==> src/rtl/ffo_pkg.sv <==
// Shared types and constants for the find-first-one engine and its inverse decoder.
package ffo_pkg;

    localparam int FFO_WIDTH = 32;
    localparam int FFO_POS_W = 5;

    typedef enum logic {
        IDLE  = 1'b0,
        SHIFT = 1'b1
    } ffo_state_e;

    typedef logic [FFO_POS_W-1:0] ffo_pos_t;

endpackage

==> src/rtl/ffo_down_counter.sv <==
// Loadable down-counter with zero flag; it saturates at zero instead of wrapping.
module ffo_down_counter
    import ffo_pkg::*;
#(
    parameter int W = FFO_POS_W
) (
    input  logic         clock,
    input  logic         reset,
    input  logic         load,
    input  logic         dec,
    input  logic [W-1:0] d,
    output logic [W-1:0] q,
    output logic         zero
);

    always_ff @(posedge clock or posedge reset) begin
        if (reset) begin
            q <= '0;
        end else if (load) begin
            q <= d;
        end else if (dec && (q != '0)) begin
            q <= q - 1'b1;
        end
    end

    assign zero = (q == '0);

endmodule

==> src/rtl/ffo_decode32s.sv <==
// Sequential position-to-one-hot decoder: walks a single 1 from b[0] to b[p] over p+1 cycles.
// Optional thermometer output is enabled with the FFO_DECODE_MASK_EN macro.
module ffo_decode32s
    import ffo_pkg::*;
#(
    parameter int WIDTH = FFO_WIDTH,
    localparam int POS_W = $clog2(WIDTH)
) (
    input  logic             clock,
    input  logic             reset,
    input  logic             start,
    input  logic [POS_W-1:0] p,
    output logic [0:WIDTH-1] b,
    output logic             ready,
    output logic             done
`ifdef FFO_DECODE_MASK_EN
    ,
    output logic [0:WIDTH-1] mask
`endif
);

    // Internal bit WIDTH-1 is the externally visible index 0.
    localparam logic [WIDTH-1:0] MSB_ONE = {1'b1, {(WIDTH-1){1'b0}}};

    ffo_state_e       state_q;
    ffo_state_e       state_d;
    logic [WIDTH-1:0] sr_q;
    logic [POS_W-1:0] cnt;
    logic             cnt_zero;
    logic             accept;
    logic             shift_en;
    logic             finish;

    assign accept   = (state_q == IDLE) && start;
    assign shift_en = (state_q == SHIFT) && !cnt_zero;
    assign finish   = (state_q == SHIFT) && cnt_zero;

    ffo_down_counter #(
        .W (POS_W)
    ) u_cnt (
        .clock (clock),
        .reset (reset),
        .load  (accept),
        .dec   (shift_en),
        .d     (p),
        .q     (cnt),
        .zero  (cnt_zero)
    );

    always_ff @(posedge clock or posedge reset) begin
        if (reset) begin
            state_q <= IDLE;
        end else begin
            state_q <= state_d;
        end
    end

    always_comb begin
        state_d = state_q;
        case (state_q)
            IDLE:    if (start)    state_d = SHIFT;
            SHIFT:   if (cnt_zero) state_d = IDLE;
            default: state_d = IDLE;
        endcase
    end

    always_comb begin
        ready = (state_q == IDLE);
    end

    always_ff @(posedge clock or posedge reset) begin
        if (reset) begin
            sr_q <= '0;
            done <= 1'b0;
        end else begin
            done <= finish;
            if (accept) begin
                sr_q <= MSB_ONE;
            end else if (shift_en) begin
                sr_q <= sr_q >> 1;
            end
        end
    end

    assign b = sr_q;

`ifdef FFO_DECODE_MASK_EN
    logic [WIDTH-1:0] mask_q;

    // Thermometer fills behind the walking 1, so it covers indices 0..p at done.
    always_ff @(posedge clock or posedge reset) begin
        if (reset) begin
            mask_q <= '0;
        end else if (accept) begin
            mask_q <= MSB_ONE;
        end else if (shift_en) begin
            mask_q <= (mask_q >> 1) | MSB_ONE;
        end
    end

    assign mask = mask_q;
`endif

endmodule

==> config.mk <==
export PLATFORM = asap7
export DESIGN_NAME = ffo_decode32s
export DESIGN_NICKNAME = d
export VERILOG_FILES = /design/src/rtl/ffo_pkg.sv /design/src/rtl/ffo_down_counter.sv /design/src/rtl/ffo_decode32s.sv
export SDC_FILE = /design/constraint.sdc
export NUM_CORES = 1
export LEC_CHECK = 0
export BUFFER_PORTS_ARGS = -buffer_cell BUFx2_ASAP7_75t_R
export CORE_MARGIN = 2
export CORE_UTILIZATION = 51
export CORNER = BC
export CTS_CLUSTER_DIAMETER = 8
export DETAILED_ROUTE_END_ITERATION = 8
export GPL_ROUTABILITY_DRIVEN = 0
export PLACE_DENSITY_LB_ADDON = 0.08
export SLEW_MARGIN = 20
export SYNTH_ARGS = -nofsm -noshare
export SYNTH_HDL_FRONTEND = slang
export SYNTH_SLANG_ARGS = --single-unit
==> constraint.sdc <==
# times in ps, capacitances in fF
create_clock -name clock -period 260 [get_ports clock]
set_input_delay 52 -clock clock [delete_from_list [all_inputs] [get_ports clock]]
set_output_delay 52 -clock clock [all_outputs]
set_load 1 [all_outputs]
Word-level counts from Yosys, hierarchy flattened
Index checks and enable logic that the tools add are counted.

storage, ports and cells
  register bits after elaboration = 39
  output and inout port bits = 34
  bits in latches = 0
  input bits = 8
  memories kept = 0
  ROM bits = 0
  logic and storage cells = 22
  RAM bits = 0

operators by class
  reductions and logical operators = 9
  mux-type cells = 7
  eq/ne operators = 0
  divide/modulo/power cells = 0
  shift-type cells = 0
  add/subtract/negate cells = 1
  multipliers = 0
  order comparisons = 0
  bitwise gates (word level) = 1

operators by type and width
  kind                 count
  $mux 32              2
  $mux 5               2
  $logic_not 5->1      1
  $reduce_bool 5->1    1
  $sub 5x1->5 const B  1
  $logic_and 1x1->1    4
  $reduce_bool 2->1    2
  $mux 1               2
  $pmux 1 s2           1
  $logic_not 1->1      1
  $not 1->1            1

Depth between registers and ports, before layout
Gate-level depths: netlist (run 1).

  word-level depth = 6
  depth in mapped cells = 6
  gate-level depth less buffers = 4

By module
From an unflattened synthesis (run 1), not the netlist that was laid out.

second synthesis, totals
  cells, all modules = 239
  area, all modules = 32.324 um^2

modules (own cells, without submodules)
  module            cells an instance  area each (um^2)  instances
  ffo_decode32s     202                27.090            1
  ffo_down_counter  37                 5.234             1

Least setup slack after synthesis (run 1)
Ideal clock, no wire load.

  path kind = reg-to-reg
  start point = register u_cnt.q[0]
  end point = register sr_q[30], in the netlist b[1]
  clock period less this slack = 176.5 ps
  setup slack = 83.5 ps
  path buffers = 2
  arrival = 160.9 ps
  stages on the path, launching flop included = 7
  cell sequence = DFFASRHQNx1 > AND4x1 > AO21x1 > BUFx3 > NAND2x2 > BUFx6f > OAI22x1

between the ends
  longest elaborated chain between the ends = 4

RTL lines
  item                                RTL line                source
  start: declaration                  ffo_down_counter.sv:12  output logic [W-1:0] q,
  start signal: assignment            ffo_down_counter.sv:22  q <= q - 1'b1;
  $logic_not 5->1                     ffo_down_counter.sv:26  assign zero = (q == '0);
  $logic_not 1->1                     ffo_decode32s.sv:35     assign shift_en = (state_q == SHIFT) && !cnt_zero;
  $logic_and 1x1->1                   ffo_decode32s.sv:35
  $reduce_bool 2->1 (no source line)  -
  end signal: assignment              ffo_decode32s.sv:80     sr_q <= sr_q >> 1;
  end: declaration                    ffo_decode32s.sv:27     logic [WIDTH-1:0] sr_q;

No other way between the ends.
A chain may end at the register's enable or synchronous reset.

Final worst setup path (run 1)
  start point = register u_cnt.q[0]
  end point = register sr_q[20], in the netlist b[11]

The elaborated chain is that of the path after synthesis.

==> metrics.txt, run 1 <==
# TYPE chip_impl_metric gauge
chip_impl_info{name="run_status",value="completed"} 1
chip_impl_info{name="critical_path.cell_chain",value="AND4x1 -> AO21x1 -> BUFx3 -> OAI22x1"} 1
chip_impl_metric{name="register_share_of_total_power",unit=""} 0.429
chip_impl_info{name="critical-path-slowest-cell",value="DFFASRHQNx1_ASAP7_75t_R"} 1
chip_impl_metric{name="dpl_cell_area",unit="µm²"} 30.76
chip_impl_metric{name="die_width",unit="µm"} 11.04
chip_impl_metric{name="fp.dieH",unit="µm"} 11.04
chip_impl_info{name="setup.worst_path.end_class",value="register"} 1
chip_impl_metric{name="clk_pin_slew",unit="ps"} 25
chip_impl_info{name="ys_top_cells_by_area",value="DFFASRHQNx1_ASAP7_75t_R (59%), OAI22x1_ASAP7_75t_R (18%), INVx1_ASAP7_75t_R (6.9%)"} 1
chip_impl_metric{name="grt_max_degree",unit=""} 40
chip_impl_metric{name="max_freq",unit="MHz"} 4901
chip_impl_metric{name="finalWorstSetupSlack",unit="ps"} 55.97
chip_impl_metric{name="clkLatencyLatePin",unit="ps"} 38
chip_impl_metric{name="grtUsagem2",unit=""} 0.1010
chip_impl_metric{name="timing.max_slew.rel_slack",unit=""} 0.6539
chip_impl_metric{name="worst-slew-pin-transition",unit="ps"} 110.8
chip_impl_metric{name="num_antenna_cells",unit=""} 0
chip_impl_metric{name="drc",unit=""} 0
chip_impl_metric{name="worst_path_largest_cell_delay",unit="ps"} 57
chip_impl_metric{name="via_per_inst",unit=""} 5.843
chip_impl_metric{name="cts_sinks",unit=""} 39
chip_impl_metric{name="floorplan.io_pins",unit=""} 42
chip_impl_metric{name="hold_viol",unit=""} 0
chip_impl_metric{name="final.setup.tns",unit="ps"} 0
chip_impl_metric{name="netlist.area_leader.share",unit=""} 0.5855
chip_impl_metric{name="area_growth_syn_to_layout",unit="%"} 24.77
chip_impl_metric{name="finalNonFillerCells",unit=""} 281
chip_impl_metric{name="power.net_switching",unit="µW"} 453.9
chip_impl_metric{name="tritoncts.num_buffers",unit=""} 5
chip_impl_metric{name="postCtsResizedCells",unit=""} 0
chip_impl_metric{name="final.min_clock_period",unit="ps"} 204.0
chip_impl_metric{name="postSynthCellCount",unit=""} 150
chip_impl_metric{name="drtAntennaViolNets",unit=""} 0
chip_impl_metric{name="use_m3",unit=""} 0.08581
chip_impl_metric{name="worst_ep_required_time",unit="ps"} 293
chip_impl_metric{name="critical_path_arrival",unit="ps"} 237
chip_impl_metric{name="post_synth_instance_area",unit="µm²"} 25.25
chip_impl_metric{name="design.final.nets",unit=""} 238
chip_impl_metric{name="grtUsagem4",unit=""} 0.02544
chip_impl_metric{name="yosys_warnings",unit=""} 1
chip_impl_metric{name="final_area",unit="µm²"} 31.51
chip_impl_metric{name="power.total",unit="µW"} 1040
chip_impl_info{name="timing.critical_path.from_type",value="register"} 1
chip_impl_metric{name="cts.htree.levels",unit=""} 2
chip_impl_info{name="worstSetupPathType",value="register to register"} 1
chip_impl_metric{name="power.ir.vdd_worst",unit="µV"} 8003
chip_impl_metric{name="die_area",unit="µm²"} 121.8
chip_impl_metric{name="timing.critical_path.buf_inv",unit=""} 1
chip_impl_metric{name="final_max_slew_viol_count",unit=""} 0
chip_impl_metric{name="drive_above_1_share",unit=""} 0.2554
chip_impl_metric{name="io_buffer_count",unit=""} 41
chip_impl_metric{name="place.detailed.hpwl",unit="µm"} 348.5
chip_impl_metric{name="synth_cell_type_count",unit=""} 23
chip_impl_metric{name="comb_power_share",unit=""} 0.443
chip_impl_info{name="hold_class",value="primary input to register"} 1
chip_impl_metric{name="grt_first_pass_wirelength",unit="µm"} 752
chip_impl_metric{name="total_gr_overflow",unit=""} 0
chip_impl_info{name="gr-max-usage-layer",value="M2"} 1
chip_impl_metric{name="pwr_density_cell",unit="mW/mm²"} 32990
chip_impl_metric{name="fp.coreArea",unit="µm²"} 47.02
chip_impl_metric{name="grt_pass1_vias",unit=""} 1507
chip_impl_metric{name="floorplan_row_count",unit=""} 25
chip_impl_metric{name="period_share",unit=""} 0.7847
chip_impl_metric{name="clock_tree.buffer_depth",unit=""} 2
chip_impl_metric{name="syn-mean-instance-area",unit="µm²"} 0.1684
chip_impl_info{name="post-synth-top-area-cell",value="DFFASRHQNx1_ASAP7_75t_R"} 1
chip_impl_metric{name="synth-seq-area-share",unit=""} 0.5855
chip_impl_metric{name="reported_leakage_power",unit="µW"} 0.01183
chip_impl_metric{name="route.final.wire_length",unit="µm"} 462
chip_impl_metric{name="synth.ff_latch_count",unit=""} 39
chip_impl_info{name="clock-root-buffer",value="BUFx2_ASAP7_75t_R"} 1
chip_impl_metric{name="track_usage",unit=""} 0.04658
chip_impl_metric{name="drt_pre_antenna_iters",unit=""} 2
chip_impl_metric{name="internal-power",unit="µW"} 585.6
chip_impl_metric{name="cts.repair_timing.setup_buffer_count",unit=""} 0
chip_impl_metric{name="finalSetupViolations",unit=""} 0
chip_impl_metric{name="final.setup_skew",unit="ps"} 3.190
chip_impl_metric{name="pre_cts_slack",unit="ps"} 61.70
chip_impl_metric{name="place_inst",unit=""} 273
chip_impl_metric{name="critical_path_peak_fanout",unit=""} 31
chip_impl_info{name="tritoncts_clock_tree",value="done"} 1
chip_impl_metric{name="max-cap-violations",unit=""} 0
chip_impl_metric{name="initial_utilization",unit=""} 0.5371
chip_impl_metric{name="post_drt_wl_per_cell",unit="µm"} 1.644
chip_impl_metric{name="drt_iter0_drc",unit=""} 41
chip_impl_info{name="cp_top_family",value="flip-flops"} 1
chip_impl_metric{name="post_cts_hold_buffer_count",unit=""} 0
chip_impl_metric{name="clock_power_share",unit=""} 0.127
chip_impl_metric{name="switching_share",unit=""} 0.4367
chip_impl_info{name="grt_setup_unrepaired",value="no"} 1
chip_impl_metric{name="vias",unit=""} 1642
[layout by cell type, fill, tap and decap left out]
master	instances
AND3x1_ASAP7_75t_R	6
AO22x1_ASAP7_75t_R	2
OA222x2_ASAP7_75t_R	1
AOI211x1_ASAP7_75t_R	1
OA211x2_ASAP7_75t_R	1
BUFx6f_ASAP7_75t_R	1
OR3x1_ASAP7_75t_R	1
AO21x1_ASAP7_75t_R	3
BUFx3_ASAP7_75t_R	3
AND2x2_ASAP7_75t_R	1
NAND2x2_ASAP7_75t_R	1
INVx1_ASAP7_75t_R	40
OR4x1_ASAP7_75t_R	1
AOI21x1_ASAP7_75t_R	3
DFFASRHQNx1_ASAP7_75t_R	39
XNOR2x2_ASAP7_75t_R	1
XOR2x2_ASAP7_75t_R	1
BUFx12_ASAP7_75t_R	1
NAND2x1_ASAP7_75t_R	2
OAI22x1_ASAP7_75t_R	31
NOR2x1_ASAP7_75t_R	3
BUFx2_ASAP7_75t_R	48
TIEHIx1_ASAP7_75t_R	39
AND4x1_ASAP7_75t_R	1
[per-layer routing]
metal  vias up  wire [µm]
M1         610          -
M2         899        177
M3         106        220
M4          27         45
M5           0         19
M6           0          0
M7           -          0
[final cells by class]
cell class / instances / area [µm²]
fill: 263 / 15.51
sequential: 39 / 14.78
multi-input combinational: 60 / 7.669
timing repair buffer: 45 / 3.397
inverter: 40 / 1.750
tie: 39 / 1.706
tap: 50 / 1.458
clock buffer: 8 / 0.7436
[path summary, 6_finish.rpt]
check / from / end / slack (ps) / depth (start not counted)
setup / recovery: u_cnt.q[0] / b[11] / 56 / 4
hold / removal: p[2] / u_cnt.q[2] / 29 / 2
setup reg to reg: u_cnt.q[0] / b[11] / 56 / 4
hold reg to reg: b[31] / b[31] / 40 / 1
max in group asynchronous: reset / state_q / 198 / 3
min in group asynchronous: reset / b[4] / 35 / 3
[cell families (layout without fill, tap and decap cells)]
kind of cell | count (synthesis) | in the layout | share of synthesized area
xor+xnor | 2 | 2 | 0.01270
flops | 39 | 39 | 0.5855
simple gates | 16 | 16 | 0.05889
buf+inv | 50 | 93 | 0.1091
compound gates | 42 | 42 | 0.2321
other cells | 1 | 39 | 0.001732
[worst reg2reg max path, stage by stage, from the launching register on]
cell and delay [ps]:
DFFASRHQNx1_ASAP7_75t_R 57, AND4x1_ASAP7_75t_R 36, AO21x1_ASAP7_75t_R 24, BUFx3_ASAP7_75t_R 49, OAI22x1_ASAP7_75t_R 32
[registers in the layout (all words and copies together), names as in the netlist]
register	count
b	32
done	1
state_q	1
u_cnt.q	5
[synthesized netlist by cell type, drive strengths merged]
| cell | n |
|---|---|
| XNOR2 | 1 |
| BUF | 10 |
| OR4 | 1 |
| AND2 | 1 |
| AO22 | 2 |
| OA211 | 1 |
| AOI211 | 1 |
| AOI21 | 3 |
| XOR2 | 1 |
| NAND2 | 3 |
| AND3 | 6 |
| OR3 | 1 |
| AND4 | 1 |
| NOR2 | 3 |
| DFFASRHQN | 39 |
| OAI22 | 31 |
| OA222 | 1 |
| INV | 40 |
| AO21 | 3 |
| TIEHI | 1 |
[power by group through the flow]
stage	combinational [µW]	sequential, µW	clock (µW)
6_report	461	446	132
5_1_grt	488	454	142
4_1_cts	469	447	135
3_5_place_dp	468	453	0
3_3_place_gp	463	449	0
2_1_floorplan	382	437	0
[per-stage QoR]
stage	hold WS (ps)	utilization
final	29.27	0.6701
after global routing	25.98	0.6701
after CTS	28.41	0.6701
after detailed placement	38.84	0.6543
after global placement	39.07	0.6543
after floorplan	37.63	-
Power figures use the tool's default switching activity.
==> run 2, diff against run 1 <==
- ABC_AREA: not set -> 1
- CORE_UTILIZATION: 51 -> 50
- clock period: 260 -> 180 ps (I/O delays scaled with it)
==> metrics.txt, run 2 <==
# TYPE chip_impl_metric gauge
chip_impl_metric{name="register_share_of_total_power",unit=""} 0.327
chip_impl_info{name="worstSetupPathType",value="register to register"} 1
chip_impl_metric{name="tritoncts.num_buffers",unit=""} 5
chip_impl_metric{name="final.setup.tns",unit="ps"} 0
chip_impl_info{name="tritoncts_clock_tree",value="done"} 1
chip_impl_metric{name="critical_path_arrival",unit="ps"} 199
chip_impl_info{name="yosys.cell_count.top_type",value="INVx1_ASAP7_75t_R"} 1
chip_impl_metric{name="pwr_density_cell",unit="mW/mm²"} 40490
chip_impl_info{name="dominantRegCellSynth",value="DFFASRHQNx1_ASAP7_75t_R"} 1
chip_impl_metric{name="switching_share",unit=""} 0.4700
chip_impl_metric{name="reg2reg_setup_slack",unit="ps"} 6
chip_impl_metric{name="design.final.nets",unit=""} 284
chip_impl_metric{name="hold_viol",unit=""} 0
chip_impl_metric{name="whs_path_depth",unit=""} 3
chip_impl_metric{name="power.net_switching",unit="µW"} 679.8
chip_impl_metric{name="pre_cts_slack",unit="ps"} 7.133
chip_impl_metric{name="postSynthCellCount",unit=""} 188
chip_impl_metric{name="area_growth_syn_to_layout",unit="%"} 26.35
chip_impl_metric{name="floorplan.io_pins",unit=""} 42
chip_impl_metric{name="grt_pass1_vias",unit=""} 1728
chip_impl_info{name="run_status",value="completed"} 1
chip_impl_info{name="critPathCapture",value="b[6]"} 1
chip_impl_metric{name="comb_power_share",unit=""} 0.533
chip_impl_metric{name="period_share",unit=""} 0.9647
chip_impl_metric{name="final_core_utilization",unit=""} 0.6575
chip_impl_metric{name="synth-seq-area-share",unit=""} 0.5229
chip_impl_info{name="synth_common_cells",value="INVx1_ASAP7_75t_R (41), OAI21x1_ASAP7_75t_R (40), DFFASRHQNx1_ASAP7_75t_R (39)"} 1
chip_impl_metric{name="postCtsResizedCells",unit=""} 0
chip_impl_metric{name="grt_max_degree",unit=""} 40
chip_impl_metric{name="fp.coreArea",unit="µm²"} 54.33
chip_impl_metric{name="max-cap-violations",unit=""} 0
chip_impl_metric{name="timing.max_slew.rel_slack",unit=""} 0.7029
chip_impl_metric{name="synth.ff_latch_count",unit=""} 39
chip_impl_metric{name="place.detailed.hpwl",unit="µm"} 392.1
chip_impl_metric{name="track_usage",unit=""} 0.04783
chip_impl_metric{name="postSynth.asyncResetShare",unit=""} 1.000
chip_impl_metric{name="drive_above_1_share",unit=""} 0.2862
chip_impl_metric{name="max_freq",unit="MHz"} 5759
chip_impl_metric{name="layout.filler_cells",unit=""} 322
chip_impl_metric{name="drt_pre_antenna_iters",unit=""} 3
chip_impl_metric{name="final_max_slew_viol_count",unit=""} 0
chip_impl_metric{name="total_gr_overflow",unit=""} 0
chip_impl_metric{name="final.min_clock_period",unit="ps"} 173.6
chip_impl_info{name="final_common_cell",value="BUFx2_ASAP7_75t_R"} 1
chip_impl_metric{name="clock_tree.buffer_depth",unit=""} 2
chip_impl_metric{name="route.final.wire_length",unit="µm"} 494
chip_impl_metric{name="clk_pin_slew",unit="ps"} 25
chip_impl_metric{name="largest_register_ffs",unit=""} 32
chip_impl_info{name="timing.critical_path.from_type",value="register"} 1
chip_impl_info{name="crit-reg2reg-launch",value="u_cnt.q[2]"} 1
chip_impl_metric{name="cts_sinks",unit=""} 39
chip_impl_metric{name="floorplan_row_count",unit=""} 27
chip_impl_metric{name="die_area",unit="µm²"} 132.7
chip_impl_info{name="clock-root-buffer",value="BUFx2_ASAP7_75t_R"} 1
chip_impl_metric{name="multi_input_comb_area",unit="µm²"} 11.17
chip_impl_metric{name="worst-slew-pin-transition",unit="ps"} 95.08
chip_impl_metric{name="fp.dieH",unit="µm"} 11.52
chip_impl_metric{name="yosys_warnings",unit=""} 1
chip_impl_info{name="layout.cells.most_common_list",value="BUFx2_ASAP7_75t_R (46), INVx1_ASAP7_75t_R (41), OAI21x1_ASAP7_75t_R (40), DFFASRHQNx1_ASAP7_75t_R (39), TIEHIx1_ASAP7_75t_R (39)"} 1
chip_impl_info{name="critPathLaunch",value="u_cnt.q[2]"} 1
chip_impl_metric{name="finalSetupViolations",unit=""} 0
chip_impl_metric{name="reported_leakage_power",unit="µW"} 0.01685
chip_impl_metric{name="synth_cell_type_count",unit=""} 21
chip_impl_info{name="regToRegEndpoint",value="b[6]"} 1
chip_impl_metric{name="grt_first_pass_wirelength",unit="µm"} 833
chip_impl_metric{name="area.sequential",unit="µm²"} 14.78
chip_impl_metric{name="power.ir.vdd_worst",unit="µV"} 9469
chip_impl_info{name="ys_top_cells_by_area",value="DFFASRHQNx1_ASAP7_75t_R (52%), OAI21x1_ASAP7_75t_R (17%), NAND2x1_ASAP7_75t_R (11%)"} 1
chip_impl_info{name="post-synth-top-area-cell",value="DFFASRHQNx1_ASAP7_75t_R"} 1
chip_impl_metric{name="final.setup_skew",unit="ps"} 3.228
chip_impl_metric{name="drtAntennaViolNets",unit=""} 0
chip_impl_metric{name="worst_ep_required_time",unit="ps"} 205
chip_impl_metric{name="die_width",unit="µm"} 11.52
chip_impl_metric{name="num_antenna_cells",unit=""} 0
chip_impl_metric{name="via_per_inst",unit=""} 5.394
chip_impl_metric{name="cts.repair_timing.setup_buffer_count",unit=""} 0
chip_impl_metric{name="initial_utilization",unit=""} 0.5204
chip_impl_metric{name="vias",unit=""} 1780
chip_impl_metric{name="post_cts_hold_buffer_count",unit=""} 0
chip_impl_metric{name="internal-power",unit="µW"} 766.6
chip_impl_metric{name="clkLatencyLatePin",unit="ps"} 38
chip_impl_metric{name="post_drt_wl_per_cell",unit="µm"} 1.497
chip_impl_metric{name="critical_path_peak_fanout",unit=""} 19
chip_impl_metric{name="finalWorstSetupSlack",unit="ps"} 6.356
chip_impl_metric{name="post_synth_instance_area",unit="µm²"} 28.27
chip_impl_info{name="hold_class",value="primary input to register"} 1
chip_impl_info{name="grt_setup_unrepaired",value="no"} 1
chip_impl_metric{name="clock_power_share",unit=""} 0.140
chip_impl_metric{name="drc",unit=""} 0
chip_impl_metric{name="worst_r2r_path_depth",unit=""} 6
chip_impl_metric{name="cts.htree.levels",unit=""} 2
chip_impl_metric{name="syn-mean-instance-area",unit="µm²"} 0.1504
chip_impl_metric{name="drt_iter0_drc",unit=""} 30
chip_impl_metric{name="netlist.area_leader.share",unit=""} 0.5229
chip_impl_info{name="setup.worst_path.end_class",value="register"} 1
chip_impl_metric{name="io_buffer_count",unit=""} 41
## run 2: cell types whose count changed in the layout (fill, tap and decap cells not counted), moves of 2 or more
cell | before | now
AND3x1_ASAP7_75t_R | 6 | 1
AO21x1_ASAP7_75t_R | 3 | 0
NAND2x1_ASAP7_75t_R | 2 | 26
OAI22x1_ASAP7_75t_R | 31 | 0
AO22x1_ASAP7_75t_R | 2 | 0
OAI21x1_ASAP7_75t_R | 0 | 40
NOR3x1_ASAP7_75t_R | 0 | 2
NAND2x2_ASAP7_75t_R | 1 | 14
BUFx2_ASAP7_75t_R | 48 | 46
BUFx3_ASAP7_75t_R | 3 | 9
## run 2: cell type report
| type | instances | share of cell area |
|---|---|---|
| inverters | 41 | 0.05020 |
| repair buffers | 51 | 0.1098 |
| flip-flops and latches | 39 | 0.4139 |
| tie cells | 39 | 0.04776 |
| clock buffers | 7 | 0.02163 |
| multi-input cells | 99 | 0.3127 |
| well taps | 54 | 0.04408 |
## run 2: power by group through the flow
stage,clock (µW),combinational (µW),sequential (µW)
2_1_floorplan,0,655,473
3_3_place_gp,0,776,478
3_5_place_dp,0,781,479
4_1_cts,205,782,470
5_1_grt,217,816,480
6_report,202,771,473
## run 2: worst min path at each step
stage / start / end / slack, ps
3_5_place_dp: b[19] / b[19] / 38
2_1_floorplan: b[10] / b[10] / 37
3_3_place_gp: b[21] / b[21] / 38
5_1_grt: p[4] / u_cnt.q[4] / 8
6_report: p[4] / u_cnt.q[4] / 11
4_1_cts: p[4] / u_cnt.q[4] / 10
## run 2: stage by stage
step,total power (µW),instance area (µm²),hold WS [ps],instances
after floorplan,1128,30.40,36.86,226
after global placement,1254,34.89,37.93,323
after detailed placement,1260,34.89,38.04,323
after CTS,1458,35.66,9.937,330
after global routing,1513,35.72,7.590,330
final,1446,35.72,10.63,330
## run 2: cells by family (layout without fill, tap and decap cells)
logic type	count (synthesis)	after routing	synth area share
buffers and inverters	49	99	0.09902
AOI/OAI and AO/OA	44	44	0.1810
DFF	39	39	0.5229
and+or+nand+nor	53	53	0.1841
xor gates and xnor gates	2	2	0.01135
other	1	39	0.001547
## run 2: metal layers
| metal | up-vias | track usage | part of all wire | routed length (µm) |
|---|---|---|---|---|
| M1 | 699 | - | - | - |
| M2 | 956 | 0.1022 | 0.37 | 185 |
| M3 | 96 | 0.09142 | 0.48 | 238 |
| M4 | 29 | 0.02760 | 0.11 | 53 |
| M5 | 0 | 0.01311 | 0.030 | 15 |
| M6 | 0 | 0 | 0 | 0 |
| M7 | - | 0 | 0 | 0 |
## run 2: critical path, stage by stage (launching register included)
cell and delay, ps:
DFFASRHQNx1_ASAP7_75t_R 56, NAND2x2_ASAP7_75t_R 21, NOR2x2_ASAP7_75t_R 14, AOI21x1_ASAP7_75t_R 15, BUFx6f_ASAP7_75t_R 26, NAND2x1_ASAP7_75t_R 13
OAI21x1_ASAP7_75t_R 7
==> run 3, diff against run 2 <==
- CORE_UTILIZATION: 50 -> 51
- clock period: 180 -> 200 ps (I/O delays scaled with it)
==> metrics.txt, run 3 (same netlist as run 2, synthesis figures left out) <==
# TYPE chip_impl_metric gauge
chip_impl_metric{name="grt_first_pass_wirelength",unit="µm"} 812
chip_impl_metric{name="route.m3.wl",unit="µm"} 227
chip_impl_metric{name="grt_pass1_vias",unit=""} 1676
chip_impl_metric{name="critical_path_peak_fanout",unit=""} 16
chip_impl_metric{name="hold_viol",unit=""} 0
chip_impl_metric{name="max-cap-violations",unit=""} 0
chip_impl_metric{name="floorplan.io_pins",unit=""} 42
chip_impl_metric{name="max_freq",unit="MHz"} 5457
chip_impl_metric{name="post_drt_wl_per_cell",unit="µm"} 1.488
chip_impl_metric{name="final.hold.worst_slack",unit="ps"} 15.31
chip_impl_metric{name="pwr_density_cell",unit="mW/mm²"} 35210
chip_impl_metric{name="whs_path_depth",unit=""} 3
chip_impl_metric{name="timing.max_slew.rel_slack",unit=""} 0.7175
chip_impl_info{name="run_status",value="completed"} 1
chip_impl_metric{name="drt_iter0_drc",unit=""} 60
chip_impl_info{name="grt_setup_unrepaired",value="no"} 1
chip_impl_info{name="crit-reg2reg-launch",value="u_cnt.q[1]"} 1
chip_impl_metric{name="area_growth_syn_to_layout",unit="%"} 22.90
chip_impl_metric{name="num_antenna_cells",unit=""} 0
chip_impl_metric{name="period_share",unit=""} 0.9163
chip_impl_metric{name="fp.coreArea",unit="µm²"} 51.55
chip_impl_metric{name="clk_pin_slew",unit="ps"} 25
chip_impl_metric{name="m2Wirelength",unit="µm"} 194
chip_impl_metric{name="worst_r2r_path_depth",unit=""} 6
chip_impl_metric{name="drc",unit=""} 0
chip_impl_metric{name="io_buffer_count",unit=""} 41
chip_impl_metric{name="via_per_inst",unit=""} 5.463
chip_impl_metric{name="postCtsResizedCells",unit=""} 0
chip_impl_metric{name="reported_leakage_power",unit="µW"} 0.01565
chip_impl_metric{name="clock_tree.buffer_depth",unit=""} 2
chip_impl_metric{name="drive_above_1_share",unit=""} 0.2482
chip_impl_metric{name="post_cts_hold_buffer_count",unit=""} 0
chip_impl_metric{name="vias",unit=""} 1781
chip_impl_metric{name="largest_register_ffs",unit=""} 32
chip_impl_metric{name="drtAntennaViolNets",unit=""} 0
chip_impl_metric{name="design.final.nets",unit=""} 281
chip_impl_metric{name="die_area",unit="µm²"} 131.0
chip_impl_info{name="layout.cells.most_common_list",value="BUFx2_ASAP7_75t_R (47), INVx1_ASAP7_75t_R (41), OAI21x1_ASAP7_75t_R (40), DFFASRHQNx1_ASAP7_75t_R (39), TIEHIx1_ASAP7_75t_R (39)"} 1
chip_impl_info{name="hold_class",value="primary input to register"} 1
chip_impl_info{name="clock-root-buffer",value="BUFx2_ASAP7_75t_R"} 1
chip_impl_info{name="final_common_cell",value="BUFx2_ASAP7_75t_R"} 1
chip_impl_info{name="setup.worst_path.end_class",value="register"} 1
chip_impl_info{name="worstSetupPathType",value="register to register"} 1
chip_impl_metric{name="initial_utilization",unit=""} 0.5484
chip_impl_metric{name="final_area",unit="µm²"} 34.74
chip_impl_metric{name="final_max_slew_viol_count",unit=""} 0
chip_impl_metric{name="drt_pre_antenna_iters",unit=""} 4
chip_impl_metric{name="power.total",unit="µW"} 1223
chip_impl_metric{name="final.min_clock_period",unit="ps"} 183.3
chip_impl_info{name="timing.critical_path.from_type",value="register"} 1
chip_impl_metric{name="dpl_cell_area",unit="µm²"} 34.16
chip_impl_info{name="critPathLaunch",value="u_cnt.q[1]"} 1
chip_impl_metric{name="m4_wirelength",unit="µm"} 46
chip_impl_info{name="hold_path_startpoint",value="p[4]"} 1
chip_impl_metric{name="fp.dieH",unit="µm"} 11.45
chip_impl_metric{name="die_width",unit="µm"} 11.45
chip_impl_metric{name="worst_ep_required_time",unit="ps"} 226
chip_impl_metric{name="cts.repair_timing.setup_buffer_count",unit=""} 0
chip_impl_metric{name="final.setup.tns",unit="ps"} 0
chip_impl_metric{name="cts_sinks",unit=""} 39
chip_impl_metric{name="tritoncts.num_buffers",unit=""} 5
chip_impl_metric{name="floorplan_row_count",unit=""} 26
chip_impl_metric{name="grt_max_degree",unit=""} 40
chip_impl_metric{name="power.ir.vdd_worst",unit="µV"} 9110
chip_impl_metric{name="place.detailed.hpwl",unit="µm"} 378.3
chip_impl_metric{name="critical_path_arrival",unit="ps"} 209
chip_impl_metric{name="total_gr_overflow",unit=""} 0
chip_impl_info{name="tritoncts_clock_tree",value="done"} 1
chip_impl_metric{name="clkLatencyLatePin",unit="ps"} 40
chip_impl_metric{name="track_usage",unit=""} 0.04658
chip_impl_metric{name="worst-slew-pin-transition",unit="ps"} 90.41
chip_impl_metric{name="final.setup_skew",unit="ps"} 3.835
chip_impl_metric{name="finalSetupViolations",unit=""} 0
chip_impl_metric{name="cts.htree.levels",unit=""} 2
chip_impl_metric{name="route.final.wire_length",unit="µm"} 485
==> run 3: cell types whose count changed in the layout (fill, tap and decap cells not counted) <==
cell / change
BUFx12_ASAP7_75t_R: -1
BUFx8_ASAP7_75t_R: -1
BUFx2_ASAP7_75t_R: +1
BUFx6f_ASAP7_75t_R: +1
NAND2x2_ASAP7_75t_R: -9
INVx3_ASAP7_75t_R: +2
BUFx3_ASAP7_75t_R: -4
NAND2x1_ASAP7_75t_R: +9
==> run 3: path summary, 6_finish.rpt <==
path	slack, ps	to
setup / recovery	17	b[12]
hold / removal	15	u_cnt.q[4]
setup reg to reg	17	b[12]
hold reg to reg	38	b[29]
max in group asynchronous	151	u_cnt.q[1]
min in group asynchronous	22	b[31]
==> run 3: critical path, cell delays in order, from the launching register on <==
cell and delay, ps:
DFFASRHQNx1_ASAP7_75t_R 60, NAND2x2_ASAP7_75t_R 23, NOR2x2_ASAP7_75t_R 14, AOI21x1_ASAP7_75t_R 14
BUFx3_ASAP7_75t_R 34, NAND2x1_ASAP7_75t_R 14, OAI21x1_ASAP7_75t_R 7
==> run 3: report_power, final <==
part	switching, µW	internal [µW]
clock network	100	45.8
logic	415	240
registers	77.5	345
total	593	631
==> run 3: per-layer routing <==
layer / GRT usage / part of all wire / vias up
M6: 0 / 0 / 0
M4: 0.02328 / 0.095 / 25
M7: 0 / 0 / -
M5: 0.01317 / 0.033 / 0
M2: 0.1043 / 0.40 / 965
M1: - / - / 694
M3: 0.08734 / 0.47 / 97
==> run 3: layout make-up <==
class	instances	area, µm²
fill	298	16.81
sequential	39	14.78
multi-input combinational	99	10.64
timing repair buffer	48	3.718
inverter	41	1.793
tie	39	1.706
tap	52	1.516
clock buffer	6	0.4374
clock inverter	2	0.1458
==> run 3: metrics by stage <==
step	instances	worst slack, ps	utilization
final	326	16.74	0.6739
after global routing	326	8.857	0.6739
after CTS	326	18.06	0.6739
after detailed placement	318	21.86	0.6626
after global placement	318	23.97	0.6626
after floorplan	226	12.26	-
